`src/rtl/dsp_diff_accum_pkg.sv`:
```
// dsp_diff_accum_pkg: shared state encoding and saturation clamp constants
package dsp_diff_accum_pkg;
  typedef enum logic [1:0] {IDLE, ACC, DONE} state_t;
  function automatic logic [47:0] sat_max(input int w);
    return (48'd1 << (w - 1)) - 48'd1;
  endfunction
  function automatic logic [47:0] sat_min(input int w);
    return 48'd0 - (48'd1 << (w - 1));
  endfunction
endpackage

```
`src/rtl/dsp_diff_accum_sat_add.sv`:
```
// sat_add: combinational signed saturating adder with overflow flag
module sat_add
  import dsp_diff_accum_pkg::*;
#(
  parameter int width = 48
) (
  input  logic [width-1:0] a,
  input  logic [width-1:0] b,
  output logic [width-1:0] y,
  output logic             ovf
);
  localparam logic [47:0] mx = sat_max(width);
  localparam logic [47:0] mn = sat_min(width);
  logic [width:0] s;
  assign s   = {a[width-1], a} + {b[width-1], b};
  assign ovf = s[width] ^ s[width-1];
  assign y   = ovf ? (s[width] ? mn[width-1:0] : mx[width-1:0]) : s[width-1:0];
endmodule

```
`src/rtl/dsp_diff_accum.sv`:
```
// dsp_diff_accum: saturating accumulation of len signed differences, result on valid/ready
module dsp_diff_accum
  import dsp_diff_accum_pkg::*;
#(
  parameter int width       = 48,
  parameter int count_width = 8
) (
  input  logic                   clock,
  input  logic                   reset,
  input  logic                   start,
  input  logic [count_width-1:0] len,
  input  logic                   in_valid,
  output logic                   in_ready,
  input  logic [width-1:0]       in_data,
  output logic                   out_valid,
  input  logic                   out_ready,
  output logic [width-1:0]       out_data,
  output logic                   out_sat,
  output logic                   busy
);
  if (width < 1 || width > 48) begin : g_bad_width
    $error("dsp_diff_accum: width must be in 1..48");
  end
  state_t                 state;
  logic [width-1:0]       acc;
  logic [width-1:0]       sum;
  logic [count_width-1:0] remaining;
  logic                   sat;
  logic                   ovf;
  sat_add #(.width(width)) u_add (.a(acc), .b(in_data), .y(sum), .ovf(ovf));
  assign in_ready  = state == ACC;
  assign out_valid = state == DONE;
  assign busy      = state != IDLE;
  assign out_data  = acc;
  assign out_sat   = sat;
  always_ff @(posedge clock)
    if (reset) begin
      state     <= IDLE;
      acc       <= '0;
      remaining <= '0;
      sat       <= 1'b0;
    end else if (state == IDLE) begin
      if (start && len != '0) begin
        state     <= ACC;
        remaining <= len;
        acc       <= '0;
        sat       <= 1'b0;
      end
    end else if (state == ACC) begin
      if (in_valid) begin
        acc       <= sum;
        sat       <= sat | ovf;
        remaining <= remaining - 1'b1;
        if (remaining == count_width'(1)) state <= DONE;
      end
    end else if (out_ready) begin
      state <= IDLE;
    end
endmodule
```
`config.mk`:
```
export PLATFORM = asap7
export DESIGN_NAME = dsp_diff_accum
export DESIGN_NICKNAME = d
export VERILOG_FILES = /design/src/rtl/dsp_diff_accum_pkg.sv /design/src/rtl/dsp_diff_accum_sat_add.sv /design/src/rtl/dsp_diff_accum.sv
export SDC_FILE = /design/constraint.sdc
export NUM_CORES = 1
export LEC_CHECK = 0
export BUFFER_PORTS_ARGS = -buffer_cell BUFx2_ASAP7_75t_R
export CAP_MARGIN = 20
export CORE_UTILIZATION = 45
export CORNER = TC
export CTS_CLUSTER_DIAMETER = 15
export DETAILED_ROUTE_END_ITERATION = 7
export HOLD_SLACK_MARGIN = 5.0
export PLACE_DENSITY = 0.67
export SLEW_MARGIN = 20
export SYNTH_ARGS = -nofsm -noshare
export SYNTH_HDL_FRONTEND = slang
export SYNTH_SLANG_ARGS = --single-unit
```
`constraint.sdc`:
```
# times in ps, capacitances in fF
create_clock -name clock -period 780 [get_ports clock]
set_input_delay 0 -clock clock [delete_from_list [all_inputs] [get_ports clock]]
set_output_delay 0 -clock clock [all_outputs]
set_load 1 [all_outputs]
```
== Yosys cells after proc, flatten, opt, wreduce, memory -nomap -nowiden ==
Index checks and enable logic that the tools add are counted.

* Logic and storage cells: 43
* Bits in registers: 59

* Multiplexer cells: 20
* Add/subtract/negate cells: 2
* Reductions and logical operators: 9
* Bitwise operators: 2
* Equal/unequal tests: 6

{| class="wikitable"
|+ Operator list
! cell !! number
|-
| 48-bit two-way mux || 6
|-
| 48-bit by 48-bit adder with 49-bit output || 1
|-
| 8-bit two-way mux || 4
|-
| 2-bit two-way mux || 6
|-
| 8-bit by 1-bit == test with 1-bit output (second input constant) || 1
|-
| 8-bit nonzero test || 1
|-
| 8-bit by 1-bit subtractor with 8-bit output (second input constant) || 1
|-
| 2-bit nonzero test || 3
|-
| 1-bit two-way mux || 4
|-
| 4-bit AND reduction || 1
|-
| 3-bit by 1-bit != test with 1-bit output (second input constant) || 1
|-
| 3-bit by 2-bit != test with 1-bit output (second input constant) || 1
|-
| 3-bit AND reduction || 1
|-
| 3-bit nonzero test || 1
|-
| 2-bit by 1-bit == test with 1-bit output (second input constant) || 1
|-
| 2-bit == test (second input constant) || 1
|-
| 2-bit zero test || 1
|-
| 2-bit by 1-bit != test with 1-bit output (second input constant) || 1
|-
| 1-bit logical AND || 1
|-
| 1-bit OR || 1
|-
| 1-bit bitwise XOR || 1
|}

== Logic depth before layout (Yosys ltp) ==
Gate-level depths: netlist (run 1).

* Depth in word-level cells: 6
* Depth in mapped cells: 16
* Gate-level depth less buffers: 15

== Cells and area by module ==
From an unflattened synthesis (run 1), not the netlist that was laid out.

* Cells, all modules: 910
* Area, all modules: 104.714 sq um

{| class="wikitable"
|+ By module, submodules not included
! module !! instances !! area each (sq um) !! cells each
|-
| sat_add || 1 || 62.315 || 558
|-
| dsp_diff_accum || 1 || 42.399 || 352
|}

== Worst setup path before layout (run 1) ==
Ideal clock, no wire load.

* Kind: reg2reg
* Start point: register acc[18] (netlist: out_data[18])
* End point: register acc[45] (netlist: out_data[45])
* Arrival: 536.0 ps
* Path slack: 224.1 ps
* Cell stages (with the launch flop): 17
* Clock period less this slack: 555.9 ps
* Library setup time: 19.9 ps
* Data required time: 760.1 ps
* Cell sequence: DFFHQNx1 XNOR2x2 AND2x2 OA21x2 OA21x2 OA21x2 OAI21x1 AND3x1 OA21x2 OAI21x1 FAx1 BUFx2 OR2x2 BUFx2 BUFx5 OAI22x1 OA31x2

* Longest elaborated chain between the ends: 6
* Elaborated cells on any way between the ends: 7
* Those cells by class: 1 x add/sub; 5 x mux; 1 x bitwise

{| class="wikitable"
|+ RTL lines
! what !! line !! source
|-
| from (decl) || dsp_diff_accum.sv:25 || <nowiki>logic [width-1:0] acc;</nowiki>
|-
| from (signal assigned) || dsp_diff_accum.sv:51 || <nowiki>acc <= sum;</nowiki>
|-
| 48-bit by 48-bit adder with 49-bit output * || dsp_diff_accum_sat_add.sv:15 || <nowiki>assign s = {a[width-1], a} + {b[width-1], b};</nowiki>
|-
| 48-bit two-way mux or 1-bit bitwise XOR (tied branches) || dsp_diff_accum_sat_add.sv:17, dsp_diff_accum_sat_add.sv:16 ||
|-
| 48-bit two-way mux * || dsp_diff_accum_sat_add.sv:17 || <nowiki>assign y = ovf ? (s[width] ? mn[width-1:0] : mx[width-1:0]) : s[width-1:0];</nowiki>
|-
| 48-bit two-way mux * || dsp_diff_accum.sv:50 || <nowiki>if (in_valid) begin</nowiki>
|-
| 48-bit two-way mux * || dsp_diff_accum.sv:49 || <nowiki>end else if (state == ACC) begin</nowiki>
|-
| 48-bit two-way mux * || dsp_diff_accum.sv:42 || <nowiki>end else if (state == IDLE) begin</nowiki>
|}

Mark *: on every way between the ends. The rest lies on a longest branch, timed or not. The select of a mux whose other input is x is not followed.
A chain may end at the register's enable or synchronous reset.

== Final worst setup path (run 1) ==
* Start point: register acc[4] (netlist: out_data[4])
* End point: register acc[40] (netlist: out_data[40])

Same word-level chain as after synthesis.

==> flow_summary.ini, run 1 <==
[yosys]
async_flop_share = 0
synthAdderAreaFrac = 0.0324
avgSynthCellArea_sq_um = 0.121
synth-warning-count = 1
netlist_area_sq_um = 97.6
synth_simple_gate_area_frac = 0.237
syn_inst = 805
ys_types = 50
yosys_register_bits = 59
synth_comb_area_leader = compound AO/OA/AOI/OAI gates
synth_compound_area_frac = 0.353
synth_xor_area_frac = 0.144
syn_nets = 868
ys.flop_type = DFFHQNx1
ys_seq_area_frac = 0.176

[power]
internal_power_mw = 0.210
total_leakage_power_nw = 104
clockPowerShare = 0.230
power_frac_seq = 0.321
switching_share = 0.353
ir_worst_vdd_mv = 0.879
p_switching_mw = 0.115
power.density_nw_per_um2 = 2930
p_comb_frac = 0.449
finalPower_mw = 0.325

[global_route]
grt_max_degree = 40
grt_usage = 0.100
grt_overflow = 0
grt_pass1_vias = 7406
grt_pass1_wl_microns = 3640

[clocking]
cts_resized = 0
clk_latency_ps = 64
htreeDepth = 3
clockBufferDepth = 2
clkTransAtPathRegs_ps = 23
cts_inserted_buffers = 9
cts_tree = done
root_buffer = BUFx4
cts_setup_buffers = 0
clock-sinks = 59

[placed_design]
dpl_worst_slack_ps = 118
dp_hpwl_microns = 1810
gp_congestion = 0.576
portBuffers = 112

[routing]
drcViolationCount = 0
drt_iter0_markers = 186
detail-route-antenna-nets = 0
wirelength_microns = 2330
drt-pass1-iter-count = 4
avgViaCountPerCell = 7.68
wl_per_cell_microns = 2.23
num_vias = 8030

[setup_path]
r2r-end = out_data[40]$_SDFFE_PP0P_
critical_path_class = reg2reg
reg2reg_depth = 13
cp-startpoint = out_data[4]$_SDFFE_PP0P_
rr_startpoint = out_data[4]$_SDFFE_PP0P_
crit_end = out_data[40]$_SDFFE_PP0P_
worstSetupEndpointType = flop
startpoint_type = flop
critical_path.max_fanout = 39
worstPathArrival_ps = 725
required_ps = 839
r2r_slack_ps = 114

[timing]
grt_setup_unrepaired = false
worst_pin_slew_ps = 223
fin_ws_ps = 114
hold_viol_final = 0
fin_tns_setup_ps = 0
fin_skew_ps = 4.60
setup_viol = 0
fin_crit_ps = 666
clock.fmax_mhz = 1500
slew_headroom = 0.304
slew_viol_final = 0
fin_crit_sh = 0.854

[floorplanning]
die_w_microns = 16.7
io_pins = 113
die_area_sq_um = 280
die_h_microns = 16.7
row_count = 54
core_area_sq_um = 214
start_util = 0.456

[cells_and_area]
fin_util = 0.518
syn_to_final_growth_pct = 13.6
drive_above_1_share = 0.556
nets = 995
num_antenna_cells = 0

[hold_path]
hold_path_class = in2reg

[run]
maxCapViolCount = 0

[outcome]
status = complete, no violations
## cell usage in the layout, fill, tap and decap left out, drive strengths merged, types with 25 or more instances in the layout
cell	netlist	routed
AND2	108	108
AND3	37	37
AO21	57	57
BUF	28	158
DFFHQN	59	59
INV	69	71
NAND2	39	39
OA21	53	53
OA211	25	25
OAI21	25	25
OR2	28	28
XNOR2	67	67
## cells in the mapped netlist, types with 3 or more instances
library cell  number  area, sq um
OR2x2             27         2.36
XOR2x2            18         2.89
BUFx2             23         1.68
AO22x1            12         1.57
NOR2x1            16         1.40
INVx2             15        0.875
AO221x1           19         2.77
DFFHQNx1          59         17.2
OA21x2            53         5.41
AND4x1             6        0.612
AND3x1            37         3.24
INVx1             52         2.27
XNOR2x2           65         10.4
NAND2x1           39         3.41
OA211x2           25         2.92
OAI21x1           25         2.92
AO21x1            56         4.90
NAND3x1            4        0.642
OAI22x1           21         3.06
AO31x2             6         1.40
AOI21x1           24         2.80
OR3x1              8        0.700
OR4x1              5        0.510
OA31x2             6         1.31
MAJx2             21         2.76
OA222x2            4        0.700
AND2x2           108         9.45
AOI22x1            3        0.437
OA22x2             3        0.437
AO32x1            16         1.87
AOI211x1           4        0.700
## cell type report
| cell class | instances | area, sq um |
|---|---|---|
| Timing Repair Buffer | 144 | 10.5 |
| Multi-Input combinational cell | 649 | 74.8 |
| Inverter | 69 | 3.31 |
| Fill cell | 1222 | 103 |
| Clock buffer | 14 | 1.63 |
| Tap cell | 108 | 3.15 |
| Sequential cell | 59 | 17.2 |
| Clock inverter | 2 | 0.175 |
## stage by stage
stage / area [sq um] / hold WS [ps] / std cells
detailed placement: 107 / 36.8 / 1000
CTS: 111 / 5.11 / 1044
finish: 111 / 9.34 / 1045
global route: 111 / 5.63 / 1045
floorplan: 97.6 / 17.0 / 805
global placement: 107 / 36.4 / 1000
## sequential cells by signal (all words and copies together) (netlist names)
signal / flops
out_data: 48
state: 2
out_sat: 1
remaining: 8
## worst min-delay path by stage
stage / from / to / slack [ps] / cells past startpoint
after CTS: len[3] / remaining[3]$_SDFFE_PP0P_ / 5 / 6
after global placement: out_ready / state[1]$_SDFFE_PP0P_ / 36 / 3
after floorplan: out_ready / state[1]$_SDFFE_PP0P_ / 17 / 2
final: in_data[37] / out_data[37]$_SDFFE_PP0P_ / 9 / 4
after detailed placement: out_ready / state[1]$_SDFFE_PP0P_ / 37 / 3
after global routing: out_ready / state[0]$_SDFFE_PP0P_ / 6 / 5
## worst max-delay path: stages (launching register included)
cell	delay, ps
DFFHQNx1	75
XNOR2x2	44
NAND2x1	11
OR4x1	47
AOI21x1	20
OAI21x1	16
AO21x1	29
AND3x1	23
OA21x2	30
OAI21x1	17
FAx1	118
OR2x2	117
NOR2x1	65
AO221x1	44
## cell families (layout without fill, tap and decap cells)
family	Yosys count	after routing
AOI/OAI and AO/OA	284	284
xor gates and xnor gates	87	87
buffers and inverters	97	229
DFF	59	59
and+or+nand+nor	255	255
adders and majority gates	23	23
## power by group through the flow
| stage | logic [mW] | clock network (mW) | registers (mW) |
|---|---|---|---|
| final | 0.146 | 0.0748 | 0.105 |
| after global routing | 0.152 | 0.0786 | 0.105 |
| after CTS | 0.146 | 0.0754 | 0.105 |
| after detailed placement | 0.143 | 0 | 0.108 |
| after floorplan | 0.119 | 0 | 0.107 |
| after global placement | 0.142 | 0 | 0.108 |
## routing by layer
layer,GRT usage,vias to the layer above,wire length (microns),share of wire
M7,0,-,0,0
M6,0,0,0,0
M5,0.0255,0,66,0.028
M4,0.0214,86,173,0.074
M3,0.204,409,1130,0.48
M2,0.234,4413,967,0.41
M1,-,3122,-,-
## what timing repair did
| action | in CTS | in global routing |
|---|---|---|
| endpoints found under the hold margin | 20 | 1 |
| endpoints found under the setup margin | 0 | 0 |
| hold buffers | 28 | 1 |
No activity file was read; power rests on OpenSTA's default activity.
==> run 2, diff against run 1 <==
Settings changed: CELL_PAD_IN_SITES_DETAIL_PLACEMENT set to 2, CELL_PAD_IN_SITES_GLOBAL_PLACEMENT set to 2, CORE_UTILIZATION 45 to 41, PLACE_DENSITY 0.67 to not set, PLACE_DENSITY_LB_ADDON set to 0.1, SETUP_SLACK_MARGIN set to 5.0.
==> flow_summary.ini, run 2 (synthesized netlist as in run 1, its figures left out) <==
[outcome]
status = complete, no violations

[timing]
hold_viol_final = 0
setup_viol = 0
clock.fmax_mhz = 1490
fin_crit_sh = 0.862
slew_headroom = 0.390
fin_crit_ps = 672
grt_setup_unrepaired = false
fin_tns_setup_ps = 0
fin_skew_ps = 4.45
slew_viol_final = 0
worst_pin_slew_ps = 195

[cells_and_area]
layout_common_cells = 143 x BUFx2, 108 x AND2x2, 65 x XNOR2x2
mostFrequentLayoutCell = BUFx2
syn_to_final_growth_pct = 13.9
stdcell_count = 1051
fin_util = 0.478
num_antenna_cells = 0
fill_cells = 1611
largest_reg_flops = 48
drive_above_1_share = 0.557
nets = 997

[floorplanning]
core_area_sq_um = 233
die_w_microns = 17.4
die_h_microns = 17.4
row_count = 56
io_pins = 113
die_area_sq_um = 304
start_util = 0.419

[power]
total_leakage_power_nw = 104
power.density_nw_per_um2 = 3000
ir_worst_vdd_mv = 0.841

[routing]
avgViaCountPerCell = 7.86
wirelength_microns = 2810
detail-route-antenna-nets = 0
drcViolationCount = 0
num_vias = 8266
drt-pass1-iter-count = 2
drt_iter0_markers = 138
wl_per_cell_microns = 2.67

[clocking]
cts_setup_buffers = 0
clock-sinks = 59
cts_inserted_buffers = 9
clk_latency_ps = 65
clockBufferDepth = 2
root_buffer = BUFx4
cts_tree = done
clkTransAtPathRegs_ps = 25
htreeDepth = 3

[setup_path]
worstSetupEndpointType = flop
critical_path_class = reg2reg
worstPathArrival_ps = 734
slowest_stage = OR2x2
critical_path.max_fanout = 39
crit_chain = XNOR2x2 > NAND2x1 > OR4x1 > AOI21x1 > OAI21x1 > AO21x1 > AND3x1 > OA21x2 > OAI21x1 > FAx1 > OR2x2 > NOR2x1 > AO221x1
required_ps = 841
startpoint_type = flop
crit_family = simple AND/OR/NAND/NOR gates
crit_buf_inv = 0
max_stage_delay_ps = 121
cp_common_cell = OAI21x1

[hold_path]
hold_path_class = in2reg

[placed_design]
dp_hpwl_microns = 2140
gp_congestion = 0.576
place_inst = 1004
portBuffers = 112

[global_route]
use_m4 = 0.0234
grt_pass1_vias = 8278
grt_pass1_wl_microns = 4330
grt_max_degree = 42
grt_overflow = 0
grt_busiest_layer = M2
grt_usage = 0.111
grt_use_m3 = 0.234
m2_usage = 0.257

[run]
maxCapViolCount = 0
-- run 2: final cells by class --
class,count,area [sq um],share of cell area
multi-input cells,649,74.8,0.673
flip-flops and latches,59,17.2,0.155
repair buffers,146,10.7,0.0961
inverters,69,3.31,0.0298
well taps,112,3.27,0.0294
clock buffers,11,1.47,0.0132
clock inverters,5,0.394,0.00354
-- run 2: final timing paths --
kind / startpoint / end / slack (ps) / cells after the start
hold reg to reg: out_sat$_SDFFE_PP0P_ / out_sat$_SDFFE_PP0P_ / 63 / 1
setup reg to reg: out_data[4]$_SDFFE_PP0P_ / out_data[41]$_SDFFE_PP0P_ / 108 / 13
hold / removal: in_data[44] / out_data[44]$_SDFFE_PP0P_ / 10 / 4
setup / recovery: out_data[4]$_SDFFE_PP0P_ / out_data[41]$_SDFFE_PP0P_ / 108 / 13
-- run 2: power by group --
group | leakage (nW) | switching, mW | internal, mW | total, mW
Sequential | 13.1 | 0.00698 | 0.0975 | 0.104
Combinational | 88.5 | 0.0746 | 0.0743 | 0.149
Clock | 2.36 | 0.0412 | 0.0386 | 0.0798
Total | 104 | 0.123 | 0.210 | 0.333
-- run 2: per-stage QoR --
| step | hold slack [ps] | area [sq um] | setup slack, ps | total power, mW |
|---|---|---|---|---|
| floorplan | 17.0 | 97.6 | 224 | 0.226 |
| global placement | 35.7 | 107 | 127 | 0.252 |
| detailed placement | 36.6 | 107 | 113 | 0.254 |
| CTS | 5.66 | 111 | 108 | 0.334 |
| global route | 6.18 | 111 | 81.5 | 0.344 |
| finish | 9.66 | 111 | 108 | 0.333 |
-- run 2: what timing repair did --
action | 4_1_cts | 5_1_grt
hold endpoints to repair | 21 | 0
hold buffers | 31 | 0
gates resized for setup | 0 | 0
-- run 2: worst reg2reg max path, delay by kind of cell (launching register included) --
family | cells | stage delay [ps]
AO/OA/AOI/OAI | 6 | 155
AND/OR/NAND/NOR | 5 | 275
flip-flops | 1 | 77
adder cells (fa/ha/maj) | 1 | 118
XOR/XNOR | 1 | 45
-- run 2: routing by layer --
metal	routed length [microns]	vias up
M1	-	3127
M2	1170	4704
M3	1380	363
M4	186	72
M5	64	0
M6	0	0
M7	0	-
==> run 3, diff against run 2 <==
Settings changed: ABC_AREA set to 1, CORE_UTILIZATION 41 to 39.
==> flow_summary.ini, run 3 <==
[clocking]
root_buffer = BUFx4
htreeDepth = 3
cts_hold_buf = 48
clkTransAtPathRegs_ps = 23
cts_setup_buffers = 0
clock-sinks = 59
cts_tree = done
clockBufferDepth = 2
clk_latency_ps = 64
cts_inserted_buffers = 9
cts_resized = 0

[cells_and_area]
num_antenna_cells = 0
syn_to_final_growth_pct = 14.9
nets = 1205
largest_reg_flops = 48
multiInputGateArea_sq_um = 77.9
fin_area_sq_um = 120
layout_common_cells = 164 x BUFx2, 149 x INVx1, 126 x AOI21x1
stdcell_count = 1267
mostFrequentLayoutCell = BUFx2
drive_above_1_share = 0.384
fill_cells = 1979
register_area_sq_um = 17.2

[yosys]
async_flop_share = 0
netlist.top_cell.by_area = DFFHQNx1
ys_seq_area_frac = 0.164
syn_nets = 1050
ys_types = 34
syn_inst = 987
synth_most_common_cell = INVx1
netlist_area_sq_um = 105
synth-warning-count = 1
yosys_register_bits = 59
yosysTopAreaCellShare = 0.164
ys_top_cells_by_area = DFFHQNx1 16%, AOI21x1 14%, OAI21x1 9.0%
ys_top_cells_by_count = 149 x INVx1, 126 x AOI21x1, 93 x AND2x2
avgSynthCellArea_sq_um = 0.106
ys.flop_type = DFFHQNx1

[timing]
setup_viol = 0
worst_pin_slew_ps = 237
fin_crit_ps = 627
slew_viol_final = 0
slew_headroom = 0.258
hold_viol_final = 0
fin_ws_ps = 153
fin_skew_ps = 4.89
clock.fmax_mhz = 1600
timing.hold.ws_ps = 8.45
fin_tns_setup_ps = 0
fin_crit_sh = 0.803
grt_setup_unrepaired = false

[power]
internal_power_mw = 0.215
power_frac_seq = 0.300
p_comb_frac = 0.510
power.density_nw_per_um2 = 3120
ir_worst_vdd_mv = 0.893
switching_share = 0.427
total_leakage_power_nw = 117
clockPowerShare = 0.190
p_switching_mw = 0.160

[routing]
wl_m2_microns = 1350
top_layer_used = M5
drt_iter0_markers = 82
m3_wirelength_microns = 1390
m4_length_microns = 163
wl_per_cell_microns = 2.35
drt-pass1-iter-count = 3
wirelength_microns = 2970
detail-route-antenna-nets = 0
num_vias = 8729
drcViolationCount = 0
avgViaCountPerCell = 6.89

[floorplanning]
io_pins = 113
die_area_sq_um = 338
die_w_microns = 18.4
row_count = 60
die_h_microns = 18.4
start_util = 0.395
core_area_sq_um = 265

[run]
maxCapViolCount = 0

[placed_design]
dp_hpwl_microns = 2350
portBuffers = 112
gp_congestion = 0.583
place_inst = 1203
dpl_worst_slack_ps = 158
place_area_sq_um = 115

[outcome]
status = complete, no violations

[setup_path]
worstPathArrival_ps = 674
reg2reg_depth = 16
r2r-end = out_data[23]$_SDFFE_PP0P_
rr_startpoint = out_data[6]$_SDFFE_PP0P_
worstSetupEndpointType = flop
critical_path_class = reg2reg
required_ps = 827
critical_path.max_fanout = 29
r2r_slack_ps = 153
startpoint_type = flop

[hold_path]
hp-start = len[3]
hold_path_class = in2reg
hold_depth = 6
whs_endpoint = remaining[3]$_SDFFE_PP0P_

[global_route]
grt_usage = 0.107
grt_overflow = 0
grt_max_degree = 36
grt_pass1_vias = 8516
grt_pass1_wl_microns = 4590
==> run 3: cell count changes after synthesis, moves of 37 or more <==
cell     before  now
INVx1        52  149
OAI21x1      25   81
NAND2x1      39   92
NOR2x1       16   68
AOI21x1      24  126
XNOR2x2      65   28
==> run 3: power groups by stage <==
stage / clock [mW] / combinational [mW] / sequential (mW)
finish: 0.0716 / 0.192 / 0.113
global route: 0.0755 / 0.202 / 0.113
CTS: 0.0721 / 0.192 / 0.113
detailed placement: 0 / 0.186 / 0.116
global placement: 0 / 0.185 / 0.116
floorplan: 0 / 0.153 / 0.115
==> run 3: cell families (layout without fill, tap and decap cells) <==
group                      count (synthesis)  after routing  share of synthesized area
adders and majority gates                  3              3                    0.00515
DFF                                       59             59                      0.164
buffers and inverters                    194            354                     0.0925
AOI/OAI and AO/OA                        368            368                      0.376
and+or+nand+nor                          309            309                      0.279
xor gates and xnor gates                  54             54                     0.0835
==> run 3: how the worst max path moves through the flow <==
stage / slack [ps] / startpoint / end
floorplan: 247 / out_data[6]$_SDFFE_PP0P_ / out_data[31]$_SDFFE_PP0P_
global placement: 166 / out_data[6]$_SDFFE_PP0P_ / out_data[29]$_SDFFE_PP0P_
detailed placement: 158 / out_data[6]$_SDFFE_PP0P_ / out_data[36]$_SDFFE_PP0P_
CTS: 152 / out_data[6]$_SDFFE_PP0P_ / out_data[21]$_SDFFE_PP0P_
global route: 117 / out_data[2]$_SDFFE_PP0P_ / out_data[21]$_SDFFE_PP0P_
finish: 153 / out_data[6]$_SDFFE_PP0P_ / out_data[23]$_SDFFE_PP0P_
==> run 3: layout make-up <==
cell class,instances,share of cell area
flip-flops and latches,59,0.143
multi-input cells,734,0.647
clock inverters,1,0.000605
inverters,173,0.0667
repair buffers,165,0.101
well taps,120,0.0290
clock buffers,15,0.0127
==> run 3: per-layer routing <==
metal,vias up,track usage
M1,3478,-
M2,4864,0.263
M3,328,0.212
M4,59,0.0216
M5,0,0.0221
M6,0,0
M7,-,0
==> run 3: critical path: stages (launching register included) <==
cell and delay (ps):
DFFHQNx1 71, XOR2x2 54, NOR2x2 22, NAND2x1 23, NOR2x1 17, NOR2x1 20
OAI21x1 18, AOI21x1 24, OAI21x1 19, AO21x1 29, FAx1 62, NOR2x1 29
AND3x1 88, INVx1 22, BUFx3 51, OA21x2 37, AOI21x1 11
==> run 3: stage by stage <==
step / utilization / total power, mW
after floorplan: - / 0.268
after detailed placement: 0.435 / 0.303
after global placement: 0.434 / 0.301
final: 0.455 / 0.376
after global routing: 0.455 / 0.391
after CTS: 0.455 / 0.377
